===== src/rtl/parity_memory_writer_if.sv =====
// Write-bus / S-register / erasable-memory signal bundle for parity_memory_writer.
// master is the writer side; slave is the request source plus memory model side.
interface parity_memory_writer_if;
    logic        WRREQ;
    logic [15:0] WL_n;
    logic [11:0] S_ADDR;
    logic        TSUDO_n;
    logic [11:0] MEM_ADDR;
    logic [15:0] MEM_WDATA;
    logic        MEM_WE;
    logic        MEM_RE;
    logic [15:0] MEM_RDATA;
    logic        BUSY;
    logic        WRDONE;
    logic        PALARM;
    logic        PALCLR;

    modport master (
        input  WRREQ, WL_n, S_ADDR, TSUDO_n, MEM_RDATA, PALCLR,
        output MEM_ADDR, MEM_WDATA, MEM_WE, MEM_RE, BUSY, WRDONE, PALARM
    );

    modport slave (
        output WRREQ, WL_n, S_ADDR, TSUDO_n, MEM_RDATA, PALCLR,
        input  MEM_ADDR, MEM_WDATA, MEM_WE, MEM_RE, BUSY, WRDONE, PALARM
    );
endinterface


===== src/rtl/parity_memory_writer.sv =====
// Latches an active-low write-bus word and S-register address, inserts odd parity in bit 15 and
// strobes the erasable-memory model. Define PARITY_READBACK_EN to add readback and the parity alarm.
//
// state    | meaning
// ---------+----------------------------------------------------------
// ST_IDLE  | waiting for WRREQ; word/address/parity latched on accept
// ST_GEN   | one clock with address and parity-complete word valid
// ST_WRITE | MEM_WE held for WE_CYCLES clocks
// ST_READ  | MEM_RE held for RD_CYCLES clocks, data sampled on last
// ST_CHECK | readback parity/compare, may set PALARM
// ST_DONE  | WRDONE pulse
module parity_memory_writer #(
    parameter int WE_CYCLES = 3,
    parameter int RD_CYCLES = 2
) (
    input  logic                   SIM_CLK,
    input  logic                   SIM_RST,
    input  logic                   GOJAM,
    parity_memory_writer_if.master bus
);

    if (WE_CYCLES < 1 || WE_CYCLES > 15) begin : g_bad_we_cycles
        $fatal(1, "parity_memory_writer: WE_CYCLES must be 1..15");
    end
    if (RD_CYCLES < 1 || RD_CYCLES > 15) begin : g_bad_rd_cycles
        $fatal(1, "parity_memory_writer: RD_CYCLES must be 1..15");
    end

    localparam logic [3:0] WE_LOAD = 4'(WE_CYCLES - 1);

    typedef enum logic [2:0] {
        ST_IDLE,
        ST_GEN,
        ST_WRITE,
        ST_READ,
        ST_CHECK,
        ST_DONE
    } state_t;

    state_t      state_q, state_d;
    logic [3:0]  cnt_q, cnt_d;
    logic        latch_en;

    logic [11:0] addr_q;
    logic [13:0] data_q;
    logic        sign_q;
    logic        parity_q;

    logic [13:0] data_w;
    logic        sign_w;
    logic        parity_w;
    logic [15:0] wdata;

    // Write line 15 carries no data; the parity bit is generated here instead.
    logic        unused_wl_bit15;
    assign unused_wl_bit15 = bus.WL_n[14];

    assign data_w   = ~bus.WL_n[13:0];
    assign sign_w   = ~bus.WL_n[15];
    assign parity_w = ~(^{sign_w, data_w}) ^ ~bus.TSUDO_n;
    assign wdata    = {sign_q, parity_q, data_q};

`ifdef PARITY_READBACK_EN
    localparam logic [3:0] RD_LOAD = 4'(RD_CYCLES - 1);

    logic        sample_en;
    logic        check_en;
    logic        tsudo_q;
    logic [15:0] rdata_q;
    logic        palarm_q;
    logic        rd_match;
    logic        rd_odd;
    logic        alarm_set;
`endif

    always_ff @(posedge SIM_CLK) begin
        if (SIM_RST || GOJAM) begin
            state_q <= ST_IDLE;
            cnt_q   <= '0;
        end else begin
            state_q <= state_d;
            cnt_q   <= cnt_d;
        end
    end

    always_comb begin
        state_d  = state_q;
        cnt_d    = cnt_q;
        latch_en = 1'b0;
`ifdef PARITY_READBACK_EN
        sample_en = 1'b0;
        check_en  = 1'b0;
`endif
        case (state_q)
            ST_IDLE: begin
                if (bus.WRREQ) begin
                    latch_en = 1'b1;
                    state_d  = ST_GEN;
                end
            end
            ST_GEN: begin
                cnt_d   = WE_LOAD;
                state_d = ST_WRITE;
            end
            ST_WRITE: begin
                if (cnt_q == 4'd0) begin
`ifdef PARITY_READBACK_EN
                    cnt_d   = RD_LOAD;
                    state_d = ST_READ;
`else
                    state_d = ST_DONE;
`endif
                end else begin
                    cnt_d = cnt_q - 4'd1;
                end
            end
`ifdef PARITY_READBACK_EN
            ST_READ: begin
                if (cnt_q == 4'd0) begin
                    sample_en = 1'b1;
                    state_d   = ST_CHECK;
                end else begin
                    cnt_d = cnt_q - 4'd1;
                end
            end
            ST_CHECK: begin
                check_en = 1'b1;
                state_d  = ST_DONE;
            end
`endif
            ST_DONE: begin
                state_d = ST_IDLE;
            end
            default: begin
                state_d = ST_IDLE;
            end
        endcase
        // An abort discards everything in flight, including a pending alarm update.
        if (GOJAM) begin
            latch_en = 1'b0;
`ifdef PARITY_READBACK_EN
            sample_en = 1'b0;
            check_en  = 1'b0;
`endif
        end
    end

    always_ff @(posedge SIM_CLK) begin
        if (SIM_RST || GOJAM) begin
            addr_q   <= '0;
            data_q   <= '0;
            sign_q   <= 1'b0;
            parity_q <= 1'b0;
        end else if (latch_en) begin
            addr_q   <= bus.S_ADDR;
            data_q   <= data_w;
            sign_q   <= sign_w;
            parity_q <= parity_w;
        end
    end

`ifdef PARITY_READBACK_EN
    always_ff @(posedge SIM_CLK) begin
        if (SIM_RST || GOJAM) begin
            tsudo_q <= 1'b0;
            rdata_q <= '0;
        end else begin
            if (latch_en) begin
                tsudo_q <= ~bus.TSUDO_n;
            end
            if (sample_en) begin
                rdata_q <= bus.MEM_RDATA;
            end
        end
    end

    // A deliberate bad-parity write that reads back intact is the expected outcome, not a fault.
    assign rd_match  = (rdata_q == wdata);
    assign rd_odd    = ^rdata_q;
    assign alarm_set = check_en && (!rd_odd || !rd_match) && !(tsudo_q && rd_match);

    always_ff @(posedge SIM_CLK) begin
        if (SIM_RST) begin
            palarm_q <= 1'b0;
        end else if (alarm_set) begin
            palarm_q <= 1'b1;
        end else if (bus.PALCLR && !GOJAM) begin
            palarm_q <= 1'b0;
        end
    end

    assign bus.MEM_RE = (state_q == ST_READ);
    assign bus.PALARM = palarm_q;
`else
    logic unused_readback;
    assign unused_readback = ^{bus.MEM_RDATA, bus.PALCLR};

    assign bus.MEM_RE = 1'b0;
    assign bus.PALARM = 1'b0;
`endif

    assign bus.MEM_ADDR  = addr_q;
    assign bus.MEM_WDATA = wdata;
    assign bus.MEM_WE    = (state_q == ST_WRITE);
    assign bus.BUSY      = (state_q != ST_IDLE);
    assign bus.WRDONE    = (state_q == ST_DONE);

endmodule


===== src/flat_wrapper.sv =====
// flat-port wrapper written by rule: the top's interface ports become plain ports
module parity_memory_writer_flat 
#(
    parameter int WE_CYCLES = 3,
    parameter int RD_CYCLES = 2
)
  (SIM_CLK, SIM_RST, GOJAM, bus_WRREQ, bus_WL_n, bus_S_ADDR, bus_TSUDO_n, bus_MEM_RDATA, bus_PALCLR, bus_MEM_ADDR, bus_MEM_WDATA, bus_MEM_WE, bus_MEM_RE, bus_BUSY, bus_WRDONE, bus_PALARM);
  parity_memory_writer_if bus_i ();
  input  logic SIM_CLK;
  input  logic SIM_RST;
  input  logic GOJAM;
  input wire logic [$bits(bus_i.WRREQ)-1:0] bus_WRREQ;
  input wire logic [$bits(bus_i.WL_n)-1:0] bus_WL_n;
  input wire logic [$bits(bus_i.S_ADDR)-1:0] bus_S_ADDR;
  input wire logic [$bits(bus_i.TSUDO_n)-1:0] bus_TSUDO_n;
  input wire logic [$bits(bus_i.MEM_RDATA)-1:0] bus_MEM_RDATA;
  input wire logic [$bits(bus_i.PALCLR)-1:0] bus_PALCLR;
  output wire logic [$bits(bus_i.MEM_ADDR)-1:0] bus_MEM_ADDR;
  output wire logic [$bits(bus_i.MEM_WDATA)-1:0] bus_MEM_WDATA;
  output wire logic [$bits(bus_i.MEM_WE)-1:0] bus_MEM_WE;
  output wire logic [$bits(bus_i.MEM_RE)-1:0] bus_MEM_RE;
  output wire logic [$bits(bus_i.BUSY)-1:0] bus_BUSY;
  output wire logic [$bits(bus_i.WRDONE)-1:0] bus_WRDONE;
  output wire logic [$bits(bus_i.PALARM)-1:0] bus_PALARM;
  assign bus_i.WRREQ = bus_WRREQ;
  assign bus_i.WL_n = bus_WL_n;
  assign bus_i.S_ADDR = bus_S_ADDR;
  assign bus_i.TSUDO_n = bus_TSUDO_n;
  assign bus_i.MEM_RDATA = bus_MEM_RDATA;
  assign bus_i.PALCLR = bus_PALCLR;
  assign bus_MEM_ADDR = bus_i.MEM_ADDR;
  assign bus_MEM_WDATA = bus_i.MEM_WDATA;
  assign bus_MEM_WE = bus_i.MEM_WE;
  assign bus_MEM_RE = bus_i.MEM_RE;
  assign bus_BUSY = bus_i.BUSY;
  assign bus_WRDONE = bus_i.WRDONE;
  assign bus_PALARM = bus_i.PALARM;
  parity_memory_writer #(.WE_CYCLES(WE_CYCLES), .RD_CYCLES(RD_CYCLES)) u_core (.SIM_CLK(SIM_CLK), .SIM_RST(SIM_RST), .GOJAM(GOJAM), .bus(bus_i));
endmodule

===== config.mk =====
export PLATFORM = ihp-sg13g2
export DESIGN_NAME = parity_memory_writer_flat
export DESIGN_NICKNAME = d
export VERILOG_FILES = /design/src/rtl/parity_memory_writer_if.sv /design/src/rtl/parity_memory_writer.sv /design/src/flat_wrapper.sv
export SDC_FILE = /design/constraint.sdc
export NUM_CORES = 1
export LEC_CHECK = 0
export BUFFER_PORTS_ARGS = -buffer_cell sg13g2_buf_2
export CAP_MARGIN = 20
export CORE_UTILIZATION = 53
export DETAILED_ROUTE_END_ITERATION = 7
export GPL_TIMING_DRIVEN = 0
export PLACE_DENSITY_LB_ADDON = 0.3
export SLEW_MARGIN = 20
export SYNTH_ARGS = -nofsm -noshare
export SYNTH_HDL_FRONTEND = slang
export SYNTH_SLANG_ARGS = --single-unit
export TNS_END_PERCENT = 5

===== constraint.sdc =====
create_clock -name SIM_CLK -period 2.1 [get_ports SIM_CLK]
set_clock_uncertainty 0.2 [all_clocks]
set_input_delay 0.21 -clock SIM_CLK [delete_from_list [all_inputs] [get_ports SIM_CLK]]
set_output_delay 0.21 -clock SIM_CLK [all_outputs]
set_load 0.02 [all_outputs]

==> results by group, run 1 <==
Min path
  • Hold path startpoint: GOJAM
  • Min-delay worst type: in -> reg

Route
  • Routed len/inst: 21.1 µm
  • Drt drc: 0
  • DRT iter0 DRCs: 60
  • Via count: 1683
  • First-pass DRT Iterations: 4
  • DR vias/cell: 4.89
  • Final wirelength: 7270 µm
  • Final ANT Viol Nets: 0

Status
  • Outcome: complete, no violations

GRT
  • All-Layer GR Usage: 8.45%
  • Vias in the first global route: 1760
  • Initial antenna violation count: 0
  • First-pass GRT wire length: 11700 µm
  • Grt ovf: 0
  • Largest net degree at the start of global routing: 9

Timing
  • Max-fanout violation count: 0
  • Max-slew violation count: 0
  • Setup TNS: 0 ns
  • Tmin final: 1.50 ns
  • # setup viols final: 0
  • Fmax: 0.667 GHz
  • Tcrit/Tclk final: 71.4%
  • Max transition margin: 89.9%
  • Unrepaired setup endpoints after global routing: false
  • Final hold violations: 0
  • Slew of the pin with the lowest slew margin: 0.253 ns

Clocking
  • Post-CTS Resized: 0
  • Number of H-tree levels: 3
  • Clk pin slew, worst setup/hold paths: 0.04 ns
  • Hold buffer count at CTS: 27
  • Worst-Skew Late Latency: 0.21 ns
  • Root Driver: buf_4
  • CTS Buffer Depth: 2
  • Clk sink count: 35
  • CTS buffer count: 9
  • CTS tree: done
  • Post-CTS Setup Inserts: 0

Floorplan
  • Initial Util: 54.6%
  • Total core area: 5840 µm²
  • Num rows: 20
  • # Taps: 0
  • Die Wd: 113 µm
  • Chip height: 113 µm
  • Die ar.: 12700 µm²
  • Num ports: 83

Power
  • Clock network power share: 22.5%
  • Net switching power: 0.266 mW
  • Sequential power share: 64.1%
  • Power per Cell Area: 310 nW/µm²
  • Power Total: 1.45 mW
  • Combinational share of power: 13.4%
  • Pleak: 105 nW
  • Peak supply drop: 2530 µV
  • Sw Ratio: 18.3%
  • Int Power: 1.19 mW

Critical path
  • Type of the worst setup path: reg -> reg
  • Startpoint types: flip-flop
  • Worst Path Arrival: 1.39 ns
  • Worst Setup SP: u_core.state_q[0]
  • CP Max Fanout: 8
  • Reg2reg start: u_core.state_q[0]
  • Crit path required time: 1.99 ns
  • CP Capture Type: flip-flop

Cells and area
  • Fillers: 251
  • Seq. cell area: 1710 µm²
  • Multi-input gate area: 1280 µm²
  • Nets: 391
  • Antenna fix cells: 0
  • Area growth from synthesis to layout: 46.9%
  • Share of post-route cells with drive strength above 1: 26.5%

Synthesis
  • Main combinational cell family by area after synthesis: simple AND/OR/NAND/NOR gates
  • Warnings, synthesis: 1
  • Post-synthesis mux area share: 0%
  • Compound-cell area share of the yosys netlist: 11.4%
  • Synth Cell Area: 3190 µm²
  • Post-Syn Instances: 195
  • Yosys reg bits: 35
  • Post-synthesis sequential area ratio: 53.8%
  • Post-synth cell types: 26
  • Syn avg cell area: 16.4 µm²
  • Post-synthesis xor/xnor area fraction: 6.83%
  • Simple logic cell fraction of the synthesized area: 22.0%

Placed design
  • Final GP Congestion: 0.502
  • PortBufs: 62
  • Hpwl dp: 5190 µm

Job
  • Number of max-cap violations: 0
cell families (layout without fill, tap and decap cells):
kind of cell / Yosys count / count (layout)
simple gates: 84 / 84
compound gates: 39 / 39
flops: 35 / 35
buf+inv: 20 / 134
xor+xnor: 15 / 15
other cells: 2 / 37
power by group through the flow:
stage	clock network, mW	logic (mW)	registers [mW]
2_1_floorplan	0	0.0905	0.949
3_3_place_gp	0	0.152	0.941
3_5_place_dp	0	0.160	0.942
4_1_cts	0.328	0.191	0.931
5_1_grt	0.367	0.212	0.932
6_report	0.327	0.194	0.931
through the flow:
step                util, %  hold slack (ns)  instances  setup slack (ns)  area, µm²
global route           80.2           0.0167        344             0.491       4680
floorplan                 -           0.0641        230              1.06       3440
finish                 80.2           0.0133        344             0.601       4680
CTS                    80.2          0.00234        344             0.606       4680
detailed placement     69.9           0.0868        303             0.627       4090
global placement       68.6           0.0756        292             0.907       4010
routing by layer:
metal   vias to the layer above  routed length (µm)  track usage, %
Metal1                      913                   -               -
Metal2                      726                4220            23.6
Metal3                       44                2840            11.7
Metal4                        0                 210               0
Metal5                        -                   0               0
cell usage in the layout (no fill, tap or decap), drive strengths merged, types with 4 or more instances in the layout:
cell / n
dfrbpq: 35
a21oi: 34
nand2: 29
dlygate4sd3: 27
inv: 9
nand2b: 4
nor2: 36
tiehi: 35
buf: 98
nor3: 4
xnor2: 14
synthesized netlist by cell type (all sizes together):
library cell  instances  area, µm²
nor2                 36        301
dfrbpq               35       1710
a21oi                34        308
nand2                29        214
buf                  16        158
xnor2                14        203
inv                   4       21.8
nand2b                4       36.3
nor3                  4       36.3
and2                  3       27.2
o21ai                 3       27.2
nand3                 2       18.1
nor4                  2       21.8
a21o                  1       12.7
a221oi                1       14.5
nand3b                1       12.7
nor2b                 1       9.07
or2                   1       9.07
or4                   1       14.5
tiehi                 1       7.26
tielo                 1       7.26
xor2                  1       14.5
worst paths after layout:
check	to	cells past startpoint	slack [ns]
hold reg to reg	u_core.parity_q	2	0.09
setup reg to reg	u_core.data_q[5]	9	0.60
hold / removal	u_core.state_q[1]	3	0.01
setup / recovery	u_core.data_q[5]	9	0.60
critical path, cell delays in order, from the launching register on:
cell	delay (ns)
dfrbpq_1	0.17
buf_4	0.07
buf_1	0.14
nor2_2	0.14
nand2_2	0.14
buf_4	0.12
buf_1	0.19
nor2_2	0.08
a21oi_1	0.05
nor2_1	0.07
flip-flops by register name, indices dropped and copies added, names as in the netlist:
| signal | flops |
|---|---|
| u_core.parity_q | 1 |
| u_core.data_q | 14 |
| u_core.cnt_q | 4 |
| u_core.bus.MEM_ADDR | 12 |
| u_core.sign_q | 1 |
| u_core.state_q | 3 |
area by class of cell:
class / instances / area share (%)
Buffer: 16 / 3.37
Multi-Input combinational cell: 138 / 27.3
Clock inverter: 5 / 0.581
Tie cell: 37 / 5.73
Sequential cell: 35 / 36.6
Inverter: 4 / 0.465
Timing Repair Buffer: 100 / 23.1
Clock buffer: 9 / 2.79
Power figures use the tool's default switching activity.
==> inputs of run 2 (changes only) <==
ABC_AREA = 1   (was default)
CORE_UTILIZATION = 48   (was 53)
clock period = 1.5 ns   (was 2.1 ns; I/O delays follow)
==> results by group, run 2 <==
Cells and area
  • Most common cell after layout, fill and taps aside: buf_2
  • Commonest non-fill, non-tap cells in the layout: buf_2 (66), dfrbpq_1 (35), tiehi (35)
  • Largest reg by FF count: u_core.data_q
  • Max FFs per register: 14
  • Area growth from synthesis to layout: 49.2%
  • Antenna fix cells: 0
  • Share of post-route cells with drive strength above 1: 25.9%
  • Fillers: 268
  • Nets: 379

Synthesis
  • Post-synthesis sequential area ratio: 55.5%
  • Top FF cell, synth: dfrbpq_1
  • Yosys reg bits: 35
  • Synth top area share: 55.5%
  • Compound-cell area share of the yosys netlist: 18.8%
  • Post-synthesis mux area share: 0%
  • Warnings, synthesis: 1
  • Synth Cell Area: 3090 µm²
  • Post-Syn Instances: 183
  • Main combinational cell family by area after synthesis: compound AO/OA/AOI/OAI gates
  • Simple logic cell fraction of the synthesized area: 9.98%
  • Syn avg cell area: 16.9 µm²
  • Top-count cell post-synth: dfrbpq_1
  • Synth area leaders: dfrbpq_1 (55%), o21ai_1 (9.7%), a21oi_1 (9.1%), xnor2_1 (4.2%), inv_1 (3.5%)
  • Post-synthesis xor/xnor area fraction: 7.04%
  • Post-synth cell types: 22
  • Most frequent cells after synthesis: dfrbpq_1 (35), o21ai_1 (33), a21oi_1 (31), inv_1 (20), nand2_1 (15)
  • Leading area contributor after synthesis: dfrbpq_1

Critical path
  • Max stage delay on crit path: 0.21 ns
  • Worst Path Arrival: 1.28 ns
  • CP Cell Sequence: nor2_2 -> nand2_2 -> nor2b_2 -> nor2b_2 -> buf_8 -> buf_8 -> buf_4 -> o21ai_1 -> a21oi_1
  • Slowest-stage cell, CP: dfrbpq_1
  • CP Capture Type: flip-flop
  • Type of the worst setup path: reg -> reg
  • Startpoint types: flip-flop
  • CP Max Fanout: 8
  • Crit path required time: 1.40 ns

Power
  • Net switching power: 0.375 mW
  • Power per Cell Area: 444 nW/µm²
  • Sequential power share: 64.2%
  • Peak supply drop: 3130 µV
  • Clock network power share: 22.1%
  • Pleak: 123 nW
  • Sw Ratio: 18.3%
  • Combinational share of power: 13.8%
  • Int Power: 1.67 mW

GRT
  • All-Layer GR Usage: 7.22%
  • Grt ovf: 0
  • Initial antenna violation count: 0
  • First-pass GRT wire length: 10500 µm
  • Vias in the first global route: 1723
  • Largest net degree at the start of global routing: 9

Timing
  • Max transition margin: 92.5%
  • Max-fanout violation count: 0
  • Max-slew violation count: 0
  • Hold slack: 0.0366 ns
  • Tcrit/Tclk final: 92.5%
  • Fmax: 0.720 GHz
  • Slew of the pin with the lowest slew margin: 0.188 ns
  • Tmin final: 1.39 ns
  • # setup viols final: 0
  • Unrepaired setup endpoints after global routing: false
  • Final hold violations: 0
  • Setup TNS: 0 ns

Route
  • Via count: 1623
  • Final wirelength: 6720 µm
  • Drt drc: 0
  • DR vias/cell: 4.89
  • First-pass DRT Iterations: 4
  • Final ANT Viol Nets: 0
  • Routed len/inst: 20.2 µm
  • DRT iter0 DRCs: 66

Min path
  • Min-delay worst type: in -> reg

Floorplan
  • Initial Util: 51.3%
  • Num rows: 20
  • Chip height: 115 µm
  • # Taps: 0
  • Die ar.: 13300 µm²
  • Num ports: 83
  • Die Wd: 115 µm
  • Total core area: 6020 µm²

Clocking
  • Clk pin slew, worst setup/hold paths: 0.04 ns
  • CTS tree: done
  • Root Driver: buf_4
  • Worst-Skew Late Latency: 0.22 ns
  • CTS Buffer Depth: 2
  • Number of H-tree levels: 3
  • Clk sink count: 35
  • CTS buffer count: 9

Status
  • Outcome: complete, no violations

Placed design
  • Hpwl dp: 5120 µm
  • Final GP Congestion: 0.523
  • PortBufs: 62

Job
  • Number of max-cap violations: 0
## run 2: critical path, delay by kind of cell (launching register included)
kind / cells / cell delay [ns]
buffers and inverters: 3 / 0.28
and+or+nand+nor: 4 / 0.42
DFF: 1 / 0.21
AOI/OAI and AO/OA: 2 / 0.14
## run 2: stage by stage
| stage | cell area (µm²) | power (mW) | utilization [%] | setup slack (ns) | std cells |
|---|---|---|---|---|---|
| 3_5_place_dp | 3970 | 1.56 | 65.8 | 0.0349 | 288 |
| 6_report | 4610 | 2.05 | 76.6 | 0.112 | 332 |
| 3_3_place_gp | 3910 | 1.54 | 64.9 | 0.255 | 280 |
| 4_1_cts | 4580 | 2.05 | 76.1 | 0.00936 | 330 |
| 2_1_floorplan | 3350 | 1.46 | - | 0.311 | 218 |
| 5_1_grt | 4610 | 2.13 | 76.6 | 0.0157 | 332 |
## run 2: routing by layer
| metal | global-route usage, % | wire, µm |
|---|---|---|
| Metal4 | 0 | 111 |
| Metal5 | 0 | 0 |
| Metal3 | 11.0 | 3020 |
| Metal2 | 18.9 | 3590 |
## run 2: final cells by class
class                      instances  area, µm²  share of cell area [%]
tie                               37        269                    5.82
inverter                          20        109                    2.36
sequential                        35       1710                    37.2
clock buffer                       9        131                    2.83
buffer                            13        147                    3.19
multi-input combinational        113       1110                    24.0
clock inverter                     5       27.2                   0.590
timing repair buffer             100       1110                    24.1
## run 2: power groups by stage
| stage | Combinational, mW | Sequential, mW | Clock (mW) |
|---|---|---|---|
| 4_1_cts | 0.274 | 1.31 | 0.465 |
| 3_3_place_gp | 0.218 | 1.33 | 0 |
| 5_1_grt | 0.308 | 1.31 | 0.505 |
| 6_report | 0.282 | 1.31 | 0.452 |
| 3_5_place_dp | 0.229 | 1.33 | 0 |
| 2_1_floorplan | 0.124 | 1.34 | 0 |
## run 2: worst paths after layout
| path | from | end | slack, ns | cells after the start |
|---|---|---|---|---|
| max reg2reg | u_core.state_q[0] | u_core.data_q[8] | 0.11 | 9 |
| min | SIM_RST | u_core.bus.MEM_ADDR[3] | 0.04 | 5 |
| min reg2reg | u_core.cnt_q[3] | u_core.cnt_q[3] | 0.09 | 1 |
| max | u_core.state_q[0] | u_core.data_q[8] | 0.11 | 9 |
## run 2: kinds of logic (layout without fill, tap and decap cells)
kind of cell | Yosys count | count (layout)
AOI/OAI and AO/OA | 64 | 64
DFF | 35 | 35
and+or+nand+nor | 34 | 34
buffers and inverters | 33 | 147
xor gates and xnor gates | 15 | 15
other | 2 | 37
## run 2: what timing repair did
item | CTS | global route
setup buffers | 0 | 2
hold endpoints to repair | 29 | 0
endpoints found under the setup margin | 0 | 19
hold buffers | 28 | 0
resized for setup | 0 | 6
